<file path="src/rtl/angle_uart_tx.sv">
// UART 8N1 transmitter for filtered roll/pitch/yaw angles.
// Sends an 8-byte frame: sync, six angle bytes (MSB first), 8-bit sum checksum.
module angle_uart_tx #(
  parameter int unsigned CLKS_PER_BIT = 87,
  parameter logic [7:0]  SYNC_BYTE    = 8'hA5
) (
  input  logic        clk,
  input  logic        rst,
  input  logic [15:0] roll_in,
  input  logic [15:0] pitch_in,
  input  logic [15:0] yaw_in,
  input  logic        angle_valid,
  output logic        tx,
  output logic        busy,
  output logic        frame_done,
  output logic        overrun,
  output logic [7:0]  overrun_cnt
);
  typedef enum logic [1:0] {IDLE, START, DATA, STOP} state_t;

  localparam logic [15:0] BAUD_LAST = 16'(CLKS_PER_BIT - 1);

  state_t      state_q, state_d;
  logic [15:0] baud_cnt_q, baud_cnt_d;
  logic [2:0]  bit_idx_q, bit_idx_d;
  logic [2:0]  byte_idx_q, byte_idx_d;
  logic [7:0]  shift_q, shift_d;
  logic [47:0] angles_q, angles_d;
  logic [7:0]  csum_q, csum_d;
  logic        tx_q, tx_d;
  logic        busy_q, busy_d;
  logic        frame_done_q, frame_done_d;
  logic        overrun_q, overrun_d;
  logic [7:0]  overrun_cnt_q, overrun_cnt_d;

  logic        baud_end;
  logic [2:0]  byte_nxt;
  logic [7:0]  next_byte;
  logic [7:0]  csum_in;

  assign baud_end = (baud_cnt_q == BAUD_LAST);
  assign byte_nxt = byte_idx_q + 3'd1;
  assign csum_in  = roll_in[15:8] + roll_in[7:0] + pitch_in[15:8] + pitch_in[7:0]
                  + yaw_in[15:8] + yaw_in[7:0];

  always_comb begin
    case (byte_nxt)
      3'd1:    next_byte = angles_q[47:40];
      3'd2:    next_byte = angles_q[39:32];
      3'd3:    next_byte = angles_q[31:24];
      3'd4:    next_byte = angles_q[23:16];
      3'd5:    next_byte = angles_q[15:8];
      3'd6:    next_byte = angles_q[7:0];
      3'd7:    next_byte = csum_q;
      default: next_byte = SYNC_BYTE;
    endcase
  end

  always_comb begin
    state_d       = state_q;
    baud_cnt_d    = baud_cnt_q;
    bit_idx_d     = bit_idx_q;
    byte_idx_d    = byte_idx_q;
    shift_d       = shift_q;
    angles_d      = angles_q;
    csum_d        = csum_q;
    tx_d          = tx_q;
    busy_d        = busy_q;
    frame_done_d  = 1'b0;
    overrun_d     = 1'b0;
    overrun_cnt_d = overrun_cnt_q;

    if (angle_valid && (state_q != IDLE)) begin
      overrun_d = 1'b1;
      if (overrun_cnt_q != 8'hFF) overrun_cnt_d = overrun_cnt_q + 8'd1;
    end

    case (state_q)
      IDLE: begin
        if (angle_valid) begin
          state_d    = START;
          angles_d   = {roll_in, pitch_in, yaw_in};
          csum_d     = csum_in;
          shift_d    = SYNC_BYTE;
          baud_cnt_d = 16'd0;
          bit_idx_d  = 3'd0;
          byte_idx_d = 3'd0;
          tx_d       = 1'b0;
          busy_d     = 1'b1;
        end
      end
      START: begin
        if (baud_end) begin
          baud_cnt_d = 16'd0;
          bit_idx_d  = 3'd0;
          state_d    = DATA;
          tx_d       = shift_q[0];
        end else begin
          baud_cnt_d = baud_cnt_q + 16'd1;
        end
      end
      DATA: begin
        if (baud_end) begin
          baud_cnt_d = 16'd0;
          if (bit_idx_q == 3'd7) begin
            state_d = STOP;
            tx_d    = 1'b1;
          end else begin
            bit_idx_d = bit_idx_q + 3'd1;
            shift_d   = {1'b0, shift_q[7:1]};
            tx_d      = shift_q[1];
          end
        end else begin
          baud_cnt_d = baud_cnt_q + 16'd1;
        end
      end
      STOP: begin
        if (baud_end) begin
          baud_cnt_d = 16'd0;
          if (byte_idx_q == 3'd7) begin
            state_d      = IDLE;
            busy_d       = 1'b0;
            frame_done_d = 1'b1;
          end else begin
            // Next byte starts immediately; no idle gap inside a frame.
            byte_idx_d = byte_nxt;
            shift_d    = next_byte;
            state_d    = START;
            tx_d       = 1'b0;
          end
        end else begin
          baud_cnt_d = baud_cnt_q + 16'd1;
        end
      end
      default: state_d = IDLE;
    endcase
  end

  always_ff @(posedge clk or posedge rst) begin
    if (rst) begin
      state_q       <= IDLE;
      baud_cnt_q    <= 16'd0;
      bit_idx_q     <= 3'd0;
      byte_idx_q    <= 3'd0;
      shift_q       <= 8'd0;
      angles_q      <= 48'd0;
      csum_q        <= 8'd0;
      tx_q          <= 1'b1;
      busy_q        <= 1'b0;
      frame_done_q  <= 1'b0;
      overrun_q     <= 1'b0;
      overrun_cnt_q <= 8'd0;
    end else begin
      state_q       <= state_d;
      baud_cnt_q    <= baud_cnt_d;
      bit_idx_q     <= bit_idx_d;
      byte_idx_q    <= byte_idx_d;
      shift_q       <= shift_d;
      angles_q      <= angles_d;
      csum_q        <= csum_d;
      tx_q          <= tx_d;
      busy_q        <= busy_d;
      frame_done_q  <= frame_done_d;
      overrun_q     <= overrun_d;
      overrun_cnt_q <= overrun_cnt_d;
    end
  end

  assign tx          = tx_q;
  assign busy        = busy_q;
  assign frame_done  = frame_done_q;
  assign overrun     = overrun_q;
  assign overrun_cnt = overrun_cnt_q;
endmodule

</file>
<file path="config.mk">
export PLATFORM = asap7
export DESIGN_NAME = angle_uart_tx
export DESIGN_NICKNAME = d
export VERILOG_FILES = /design/src/rtl/angle_uart_tx.sv
export SDC_FILE = /design/constraint.sdc
export NUM_CORES = 1
export LEC_CHECK = 0
export ABC_AREA = 1
export CAP_MARGIN = 20
export CORE_ASPECT_RATIO = 0.9
export CORE_UTILIZATION = 55
export CORNER = WC
export DETAILED_ROUTE_END_ITERATION = 16
export DONT_BUFFER_PORTS = 1
export PLACE_DENSITY = 0.8
export SYNTH_ARGS = -nofsm -noshare
export SYNTH_HDL_FRONTEND = slang
export SYNTH_SLANG_ARGS = --single-unit
</file>
<file path="constraint.sdc">
# times in ps, capacitances in fF
create_clock -name clk -period 700 [get_ports clk]
set_input_delay 105 -clock clk [delete_from_list [all_inputs] [get_ports clk]]
set_output_delay 105 -clock clk [all_outputs]
set_load 3 [all_outputs]
</file>
==> results of run 1 <==
-- sequential cells by signal (all words and copies together) (netlist names) --
name	count
busy	1
overrun	1
state_q	2
byte_idx_q	3
tx	1
overrun_cnt	8
frame_done	1
baud_cnt_q	16
angles_q	48
csum_q	8
shift_q	8
bit_idx_q	3
-- critical path, delay by kind of cell --
family,cells,cell delay (ps)
AO/OA/AOI/OAI,5,130
adder cells (fa/ha/maj),3,263
buffers and inverters,3,103
AND/OR/NAND/NOR,2,74
-- logic make-up (layout without fill, tap and decap cells) --
group | count (synthesis) | in the layout | share of synthesized area, %
flops | 100 | 100 | 40.48
buf+inv | 130 | 159 | 7.395
compound gates | 162 | 162 | 18.26
fa+ha+maj | 28 | 28 | 6.025
other cells | 1 | 100 | 0.04671
xor+xnor | 38 | 38 | 6.508
simple gates | 210 | 210 | 21.28
-- layer usage --
| layer | part of all wire [%] | vias to the layer above |
|---|---|---|
| M1 | - | 2245 |
| M2 | 33 | 3472 |
| M3 | 50 | 504 |
| M4 | 13 | 68 |
| M5 | 3.6 | 0 |
| M6 | 0 | 0 |
| M7 | 0 | - |
-- area by class of cell --
| class | count | area (µm²) | area share [%] |
|---|---|---|---|
| clock buffer | 13 | 1.516 | 1.469 |
| clock inverter | 1 | 0.08748 | 0.08475 |
| inverter | 105 | 4.899 | 4.746 |
| multi-input combinational | 438 | 48.77 | 47.25 |
| sequential | 100 | 37.91 | 36.72 |
| tap | 90 | 2.624 | 2.542 |
| tie | 100 | 4.374 | 4.237 |
| timing repair buffer | 40 | 3.047 | 2.952 |
-- power breakdown --
group / internal (W) / switching, W / leakage (nW)
clock network: 0.0000310 / 0.0000409 / 27.1
logic: 0.0000579 / 0.0000607 / 767
registers: 0.000114 / 0.00000352 / 288
-- stage by stage --
stage	worst slack [ps]	utilization [%]	setup TNS [ps]	instance area, µm²
floorplan	24.01	-	0	97.99
detailed placement	-13.30	59.97	-18.10	99.95
finish	89.99	61.94	0	103.2
CTS	91.94	60.94	0	101.6
global placement	5.497	59.97	0	99.95
global route	68.68	61.94	0	103.2
-- placed cells by master, fill, tap and decap left out, types with 5 or more instances in the layout --
cell	synthesis	final
OAI21x1	31	31
AND2x2	17	17
INVx1	94	93
AND4x1	10	10
OR2x2	6	6
DFFASRHQNx1	100	100
OAI22x1	10	10
AOI21x1	18	18
BUFx2	20	34
BUFx3	2	6
OR4x1	12	12
AND3x1	18	18
INVx2	7	7
NAND3x1	8	8
AO21x1	76	76
FAx1	27	27
XNOR2x2	10	10
XOR2x2	28	28
NAND2x1	37	37
BUFx4	0	9
NOR2x1	88	88
NAND2x2	5	5
OA21x2	12	12
TIEHIx1	1	100
-- worst max path at each step --
stage                 from   endpoint  slack [ps]
2_1_floorplan    yaw_in[2]  csum_q[6]          24
3_5_place_dp   roll_in[12]  csum_q[7]         -13
6_report       roll_in[12]  csum_q[7]          90
5_1_grt        roll_in[12]  csum_q[7]          69
3_3_place_gp   roll_in[12]  csum_q[7]           5
4_1_cts        roll_in[12]  csum_q[7]          92
-- repair_timing --
item	CTS	global route
endpoints found under the hold margin	0	23
setup buffers	0	0
hold buffers	0	23
==> run_results.csv, run 1 <==
group,metric,value,unit
critical_path,startpoint_type,"primary input",
critical_path,cp_common_cell,"FAx1",
synthesis,synth_area,93.65,µm²
drt,vias,6289,
critical_path,cpMaxStageDelayCell,"FAx1",
grt,grt.total_usage,9.758,%
clocking,cts_tree,"built",
synthesis,synth_common_cells,"DFFASRHQNx1, INVx1, NOR2x1",
clocking,insertion_delay,98,ps
place,gp_congestion,0.5952,
drt,drt-initial-drc-count,223,
timing,setup-violations-final,0,
die,num_io_pins,63,
critical_path,cp-end-kind,"register",
hold_path,min_path_cells,1,
final_layout,diodes,0,
critical_path,path_cells,"FAx1 -> BUFx3 -> FAx1 -> BUFx2 -> FAx1 -> NAND2x1 -> OA21x2 -> AOI21x1 -> OAI21x1 -> INVx1 -> AOI21x1 -> OAI21x1 -> NAND2x1",
synthesis,synth_ff_type,"DFFASRHQNx1",
critical_path,worstSetupPathType,"in -> reg",
final_layout,num-fill-cells,831,
drt,postRouteWirelength,1788,µm
power,p_leak,1082,nW
hold_path,hold_class,"in -> reg",
timing,period_needed,610.0,ps
drt,drc,0,
timing,max_slew.worst_pin.slew,242.9,ps
synthesis,synth_seq_area_share,40.48,%
critical_path,reg2reg_slack,149,ps
critical_path,r2r-start,"byte_idx_q[0]",
synthesis,synthCells,669,
drt,wl_m2,591,µm
drt,dr.pass1.iters,5,
clocking,cts_max_path_buffers,2,
outcome,status,"finished, final reports clean",
synthesis,yosysMostFrequentCell,"DFFASRHQNx1",
die,start_util,56.19,%
hold_path,hold_end,"angles_q[45]",
job,drv_cap,0,
final_layout,area_growth,10.23,%
synthesis,ys_types,41,
critical_path,reg2regPathDepth,10,
die,rows,45,
drt,vias_per_cell,7.090,
timing,fmax,1639,MHz
hold_path,worstHoldStart,"roll_in[13]",
final_layout,nets,872,
drt,wl_m3,892,µm
place,dpl.hpwl,1376,µm
synthesis,synthArstFlopShare,100.0,%
clocking,h-tree-depth,3,
timing,slew_headroom,24.10,%
timing,skew,7.158,ps
grt,grt_busiest_layer,"M2",
clocking,clk_pin_slew,42,ps
drt,wl_per_cell,2.016,µm
critical_path,path_max_fanout,2,
power,ir_worst_vdd,0.001261,V
timing,hold_viol_final,0,
timing,finalMaxSlewViolations,0,
drt,wl_m4,240,µm
final_layout,final_cells,887,
synthesis,synth.yosys.warnings,1,
power,power,0.0003092,W
grt,grt_pass1_vias,5753,
grt,grt.overflow.total,0,
timing,whs,5.396,ps
critical_path,cp.arrival,676,ps
clocking,numClockSinks,100,
clocking,clockRootBuffer,"BUFx4",
grt,grt_pass1_wl,2850,µm
grt,grt_util_m2,22.64,%
timing,rsz0062_at_grt,"no",
die,die_h,14.38,µm
final_layout,drive_gt1_share,19.07,%
die,dieArea,226.5,µm²
die,die_x,15.75,µm
critical_path,required,766,ps
clocking,post_cts_resized,0,
synthesis,yosysTopAreaCell,"DFFASRHQNx1",
drt,final_antenna_net_count,0,
synthesis,syn_avg_cell_area,0.1400,µm²
synthesis,synth_area_leaders,"DFFASRHQNx1, NOR2x1, AO21x1",
synthesis,ys_ff_latch,100,
critical_path,r2r_end,"shift_q[1]",
die,core-area,166.6,µm²
place,io_buffers,0,
grt,grt.m3_usage,18.90,%
grt,gr-usage-m4,3.685,%
grt,grt_max_degree,68,
place,dp_cells,850,
clocking,cts_buffers,9,
timing,period_share,87.14,%
power,p_per_area,2996,nW/µm²
synthesis,synth_top_area_share,40.48,%
critical_path,critPathMaxStageDelay,101,ps
No activity file was read; power rests on OpenSTA's default activity.
==> inputs of run 2 (changes only) <==
- clock period: 700 -> 530 ps (I/O delays scaled with it)
==> run 2 against run 1 <==
The run now ends with negative setup slack unresolved. Core utilization grew 4.6 points. Global-route usage grew 0.86 points. Worst hold slack gained 0.13 ps. Critical endpoint unchanged. Largest power group unchanged.
==> run_results.csv, run 2 (synthesized netlist as in run 1, its figures left out) <==
group,metric,value,unit
outcome,status,"finished, violations left",
outcome,violations,"negative setup slack",
die,core-area,166.6,µm²
grt,grt.total_usage,10.62,%
timing,whs,5.529,ps
timing,fmax,1753,MHz
critical_path,cpMaxStageDelayCell,"FAx1",
drt,dr.pass1.iters,4,
final_layout,diodes,0,
power,p_leak,1211,nW
final_layout,multi_input_area,48.77,µm²
drt,drc,0,
clocking,numClockSinks,100,
clocking,insertion_delay,99,ps
clocking,clk_pin_slew,42,ps
final_layout,mostFrequentLayoutCells,"BUFx2, DFFASRHQNx1, TIEHIx1, NOR2x1, INVx1",
job,drv_cap,0,
die,die_x,15.75,µm
clocking,cts_buffers,9,
critical_path,path_cells,"INVx8 -> FAx1 -> INVx1 -> FAx1 -> INVx1 -> FAx1 -> XNOR2x2 -> NAND2x1 -> OAI21x1 -> BUFx3 -> AOI21x1 -> OAI21x1 -> NAND2x1",
final_layout,mostFrequentLayoutCell,"BUFx2",
clocking,h-tree-depth,3,
timing,finalMaxSlewViolations,0,
timing,setup-violations-final,4,
final_layout,largest_register_ffs,48,
grt,grt_pass1_wl,3081,µm
drt,wl_m2,616,µm
die,rows,45,
clocking,cts_tree,"built",
clocking,clockRootBuffer,"BUFx4",
grt,grt.overflow.total,0,
drt,wl_per_cell,2.039,µm
die,dieArea,226.5,µm²
final_layout,top_regs,"angles_q x48, baud_cnt_q x16",
clocking,cts_max_path_buffers,2,
drt,wl_m3,1036,µm
place,gp_congestion,0.5805,
critical_path,startpoint_type,"primary input",
grt,grt_max_degree,57,
critical_path,cp.arrival,640,ps
drt,drt-initial-drc-count,109,
critical_path,worstSetupPathType,"in -> reg",
timing,max_slew.worst_pin.slew,209.8,ps
place,io_buffers,0,
place,dp_cells,865,
critical_path,cp_common_cell,"FAx1",
die,die_h,14.38,µm
drt,final_antenna_net_count,0,
timing,period_share,107.6,%
critical_path,cp-end-kind,"register",
critical_path,required,600,ps
final_layout,num-fill-cells,776,
critical_path,path_max_fanout,3,
timing,hold_viol_final,0,
final_layout,seq_area,37.91,µm²
drt,wl_m4,261,µm
timing,worst_slack,-40.39,ps
drt,postRouteWirelength,1988,µm
grt,grt_pass1_vias,6254,
final_layout,final_cells,975,
timing,skew,7.438,ps
final_layout,drive_gt1_share,28.47,%
power,p_per_area,3974,nW/µm²
drt,vias,6786,
power,power,0.0004406,W
final_layout,area_growth,18.39,%
place,dpl.hpwl,1426,µm
hold_path,hold_class,"in -> reg",
die,num_io_pins,63,
final_layout,nets,958,
critical_path,critPathMaxStageDelay,100,ps
timing,rsz0062_at_grt,"yes",
timing,slew_headroom,34.44,%
power,ir_worst_vdd,0.002066,V
final_layout,largest-register,"angles_q",
timing,period_needed,570.4,ps
die,start_util,56.19,%
drt,vias_per_cell,6.960,
[run 2: critical path: cells and delay by family]
| family | cells | cell delay [ps] |
|---|---|---|
| adders and majority gates | 3 | 277 |
| buffers and inverters | 4 | 108 |
| xor gates and xnor gates | 1 | 73 |
| AOI/OAI and AO/OA | 3 | 59 |
| and+or+nand+nor | 2 | 42 |
[run 2: final timing paths]
check / start / endpoint / slack, ps / cells past startpoint
setup / recovery: roll_in[6] / csum_q[7] / -40 / 13
max in group asynchronous: rst / angles_q[13] / 336 / 3
hold / removal: yaw_in[12] / angles_q[12] / 6 / 2
min in group asynchronous: rst / angles_q[46] / 22 / 2
hold reg to reg: baud_cnt_q[6] / baud_cnt_q[6] / 94 / 1
setup reg to reg: state_q[0] / shift_q[1] / 20 / 10
[run 2: layout make-up]
class / count / share of cell area [%]
Tap cell: 90 / 2.367
Tie cell: 100 / 3.945
Multi-Input combinational cell: 438 / 43.99
Clock buffer: 14 / 1.552
Clock inverter: 2 / 0.1578
Sequential cell: 100 / 34.19
Inverter: 105 / 5.234
Timing Repair Buffer: 126 / 8.561
[run 2: layer usage]
| metal | share of wire (%) | up-vias | track usage, % |
|---|---|---|---|
| M1 | - | 2419 | - |
| M2 | 31 | 3774 | 23.70 |
| M3 | 52 | 519 | 21.79 |
| M4 | 13 | 72 | 3.563 |
| M5 | 3.6 | 2 | 2.944 |
| M6 | 0.050 | 0 | 0 |
| M7 | 0 | - | 0 |
[run 2: timing repair]
| action | CTS | global route |
|---|---|---|
| setup buffers | 5 | 2 |
| resized for setup | 13 | 5 |
| hold endpoints to repair | 106 | 37 |
| pin swaps | 19 | 14 |
| hold buffers | 50 | 37 |
| setup endpoints to repair | 5 | 5 |
| gates cloned | 0 | 0 |
[run 2: metrics by stage]
step | cell area (µm²) | util [%] | setup slack [ps] | setup TNS (ps)
after floorplan | 98.60 | - | -112.2 | -344.1
after global placement | 101.8 | 61.08 | -174.7 | -672.4
after detailed placement | 101.8 | 61.08 | -169.0 | -684.6
after CTS | 107.9 | 64.77 | -44.95 | -85.66
after global routing | 110.9 | 66.53 | -68.92 | -219.9
final | 110.9 | 66.53 | -40.39 | -116.4
[run 2: report_power, final]
group          internal [W]  total [W]  switching (W)
Sequential         0.000150   0.000155     0.00000455
Clock             0.0000479   0.000106      0.0000577
Combinational     0.0000916   0.000180      0.0000871
Total              0.000290   0.000441       0.000149
==> inputs of run 3 (changes only) <==
- CORE_UTILIZATION: 55 -> 58
- PLACE_DENSITY: 0.8 -> 0.83
==> run 3 against run 2 <==
The flow still finishes with violations (negative setup slack). Design area increased by 0.11%. Combinational power increased by 2%. Clock skew increased by 2.2 ps. Sequential cell count unchanged. Sequential power about the same.
==> run_results.csv, run 3 (synthesized netlist as in run 1, its figures left out) <==
group,metric,value,unit
clocking,cts_buffers,9,
drt,dr.pass1.iters,4,
critical_path,worstSetupPathType,"in -> reg",
grt,grt_pass1_vias,6180,
critical_path,cp_common_cell,"FAx1",
hold_path,hold_class,"in -> reg",
drt,wl_per_cell,1.898,µm
drt,final_antenna_net_count,0,
outcome,status,"finished, violations left",
place,gp_congestion,0.5939,
critical_path,startpoint_type,"primary input",
critical_path,path_max_fanout,3,
timing,skew,9.647,ps
final_layout,diodes,0,
drt,wl_m2,606,µm
timing,period_needed,572.2,ps
final_layout,largest_register_ffs,48,
final_layout,mostFrequentLayoutCells,"BUFx2, DFFASRHQNx1, TIEHIx1, NOR2x1, INVx1",
final_layout,mostFrequentLayoutCell,"BUFx2",
final_layout,num-fill-cells,712,
final_layout,multi_input_area,48.89,µm²
drt,vias,6603,
final_layout,nets,959,
drt,wl_m3,948,µm
final_layout,seq_area,37.91,µm²
timing,slew_headroom,20.93,%
hold_path,worstHoldStart,"yaw_in[2]",
timing,tns,-124.6,ps
die,dieArea,216.4,µm²
critical_path,r2r-start,"state_q[0]",
clocking,clockRootBuffer,"BUFx4",
final_layout,drive_gt1_share,28.78,%
clocking,h-tree-depth,3,
timing,setup-violations-final,4,
die,die_h,14.06,µm
grt,grt_pass1_wl,2934,µm
power,ir_worst_vdd,0.002066,V
critical_path,critPathBufInv,2,
clocking,cts_tree,"built",
power,power,0.0004406,W
critical_path,cp-end-kind,"register",
outcome,violations,"negative setup slack",
drt,vias_per_cell,6.779,
critical_path,cpMaxStageDelayCell,"FAx1",
die,rows,44,
clocking,numClockSinks,100,
drt,wl_m4,228,µm
final_layout,top_regs,"angles_q x48, baud_cnt_q x16",
place,dpl.hpwl,1369,µm
timing,period_share,108.0,%
drt,drt-initial-drc-count,178,
die,start_util,59.10,%
critical_path,critPathMaxStageDelay,118,ps
timing,finalMaxSlewViolations,0,
final_layout,area_growth,18.51,%
critical_path,crit_family,"adder cells",
final_layout,largest-register,"angles_q",
timing,worst_slack,-42.18,ps
timing,rsz0062_at_grt,"yes",
critical_path,required,601,ps
drt,postRouteWirelength,1849,µm
power,p_per_area,3970,nW/µm²
critical_path,cp.arrival,643,ps
job,drv_cap,0,
timing,max_slew.worst_pin.slew,253.0,ps
grt,grt_max_degree,64,
die,num_io_pins,63,
drt,drc,0,
timing,hold_viol_final,0,
die,core-area,158.5,µm²
critical_path,path_cells,"FAx1 -> BUFx3 -> FAx1 -> FAx1 -> INVx1 -> FAx1 -> OA211x2 -> NOR2x1 -> XOR2x2 -> AO21x1",
grt,grt.overflow.total,0,
power,p_leak,1207,nW
clocking,cts_max_path_buffers,2,
critical_path,cp-startpoint,"roll_in[11]",
timing,whs,5.173,ps
place,io_buffers,0,
clocking,insertion_delay,101,ps
grt,grt.total_usage,10.39,%
die,die_x,15.39,µm
clocking,clk_pin_slew,46,ps
timing,fmax,1748,MHz
## run 3: area by class of cell
class / instances / share of cell area (%)
inverters: 105 / 5.018
well taps: 88 / 2.312
multi-input cells: 438 / 44.05
tie cells: 100 / 3.941
clock buffers: 11 / 1.169
clock inverters: 5 / 0.6437
repair buffers: 127 / 8.710
flip-flops and latches: 100 / 34.16
## run 3: worst paths after layout
kind	slack (ps)	end	cells past startpoint
hold / removal	5	angles_q[2]	2
max in group asynchronous	335	angles_q[33]	3
hold reg to reg	95	baud_cnt_q[6]	1
setup / recovery	-42	csum_q[6]	10
min in group asynchronous	16	overrun_cnt[4]	2
setup reg to reg	28	shift_q[0]	10
## run 3: repair_timing
item	4_1_cts	5_1_grt
hold buffers	53	38
gates resized for setup	5	3
setup buffers	1	2
setup endpoints to repair	5	4
pin swaps	16	3
endpoints found under the hold margin	97	38
## run 3: where the power goes
part           leakage, nW  switching [W]  internal [W]
combinational          889      0.0000890     0.0000944
clock                 31.0      0.0000611     0.0000400
sequential             288     0.00000439      0.000150
total                 1210       0.000155      0.000285
## run 3: per-layer routing
| metal | vias to the layer above | share of wire (%) | GRT usage (%) |
|---|---|---|---|
| M1 | 2422 | - | - |
| M2 | 3606 | 33 | 23.44 |
| M3 | 511 | 51 | 21.61 |
| M4 | 64 | 12 | 3.268 |
| M5 | 0 | 3.5 | 2.453 |
| M6 | 0 | 0 | 0 |
| M7 | - | 0 | 0 |
## run 3: metrics by stage
step	setup slack, ps	instances	util [%]	cell area [µm²]
4_1_cts	-32.50	934	68.10	107.9
3_5_place_dp	-156.5	864	64.30	101.9
5_1_grt	-57.50	974	70.04	111.0
3_3_place_gp	-151.4	864	64.30	101.9
6_report	-42.18	974	70.04	111.0
2_1_floorplan	-112.2	768	-	98.60
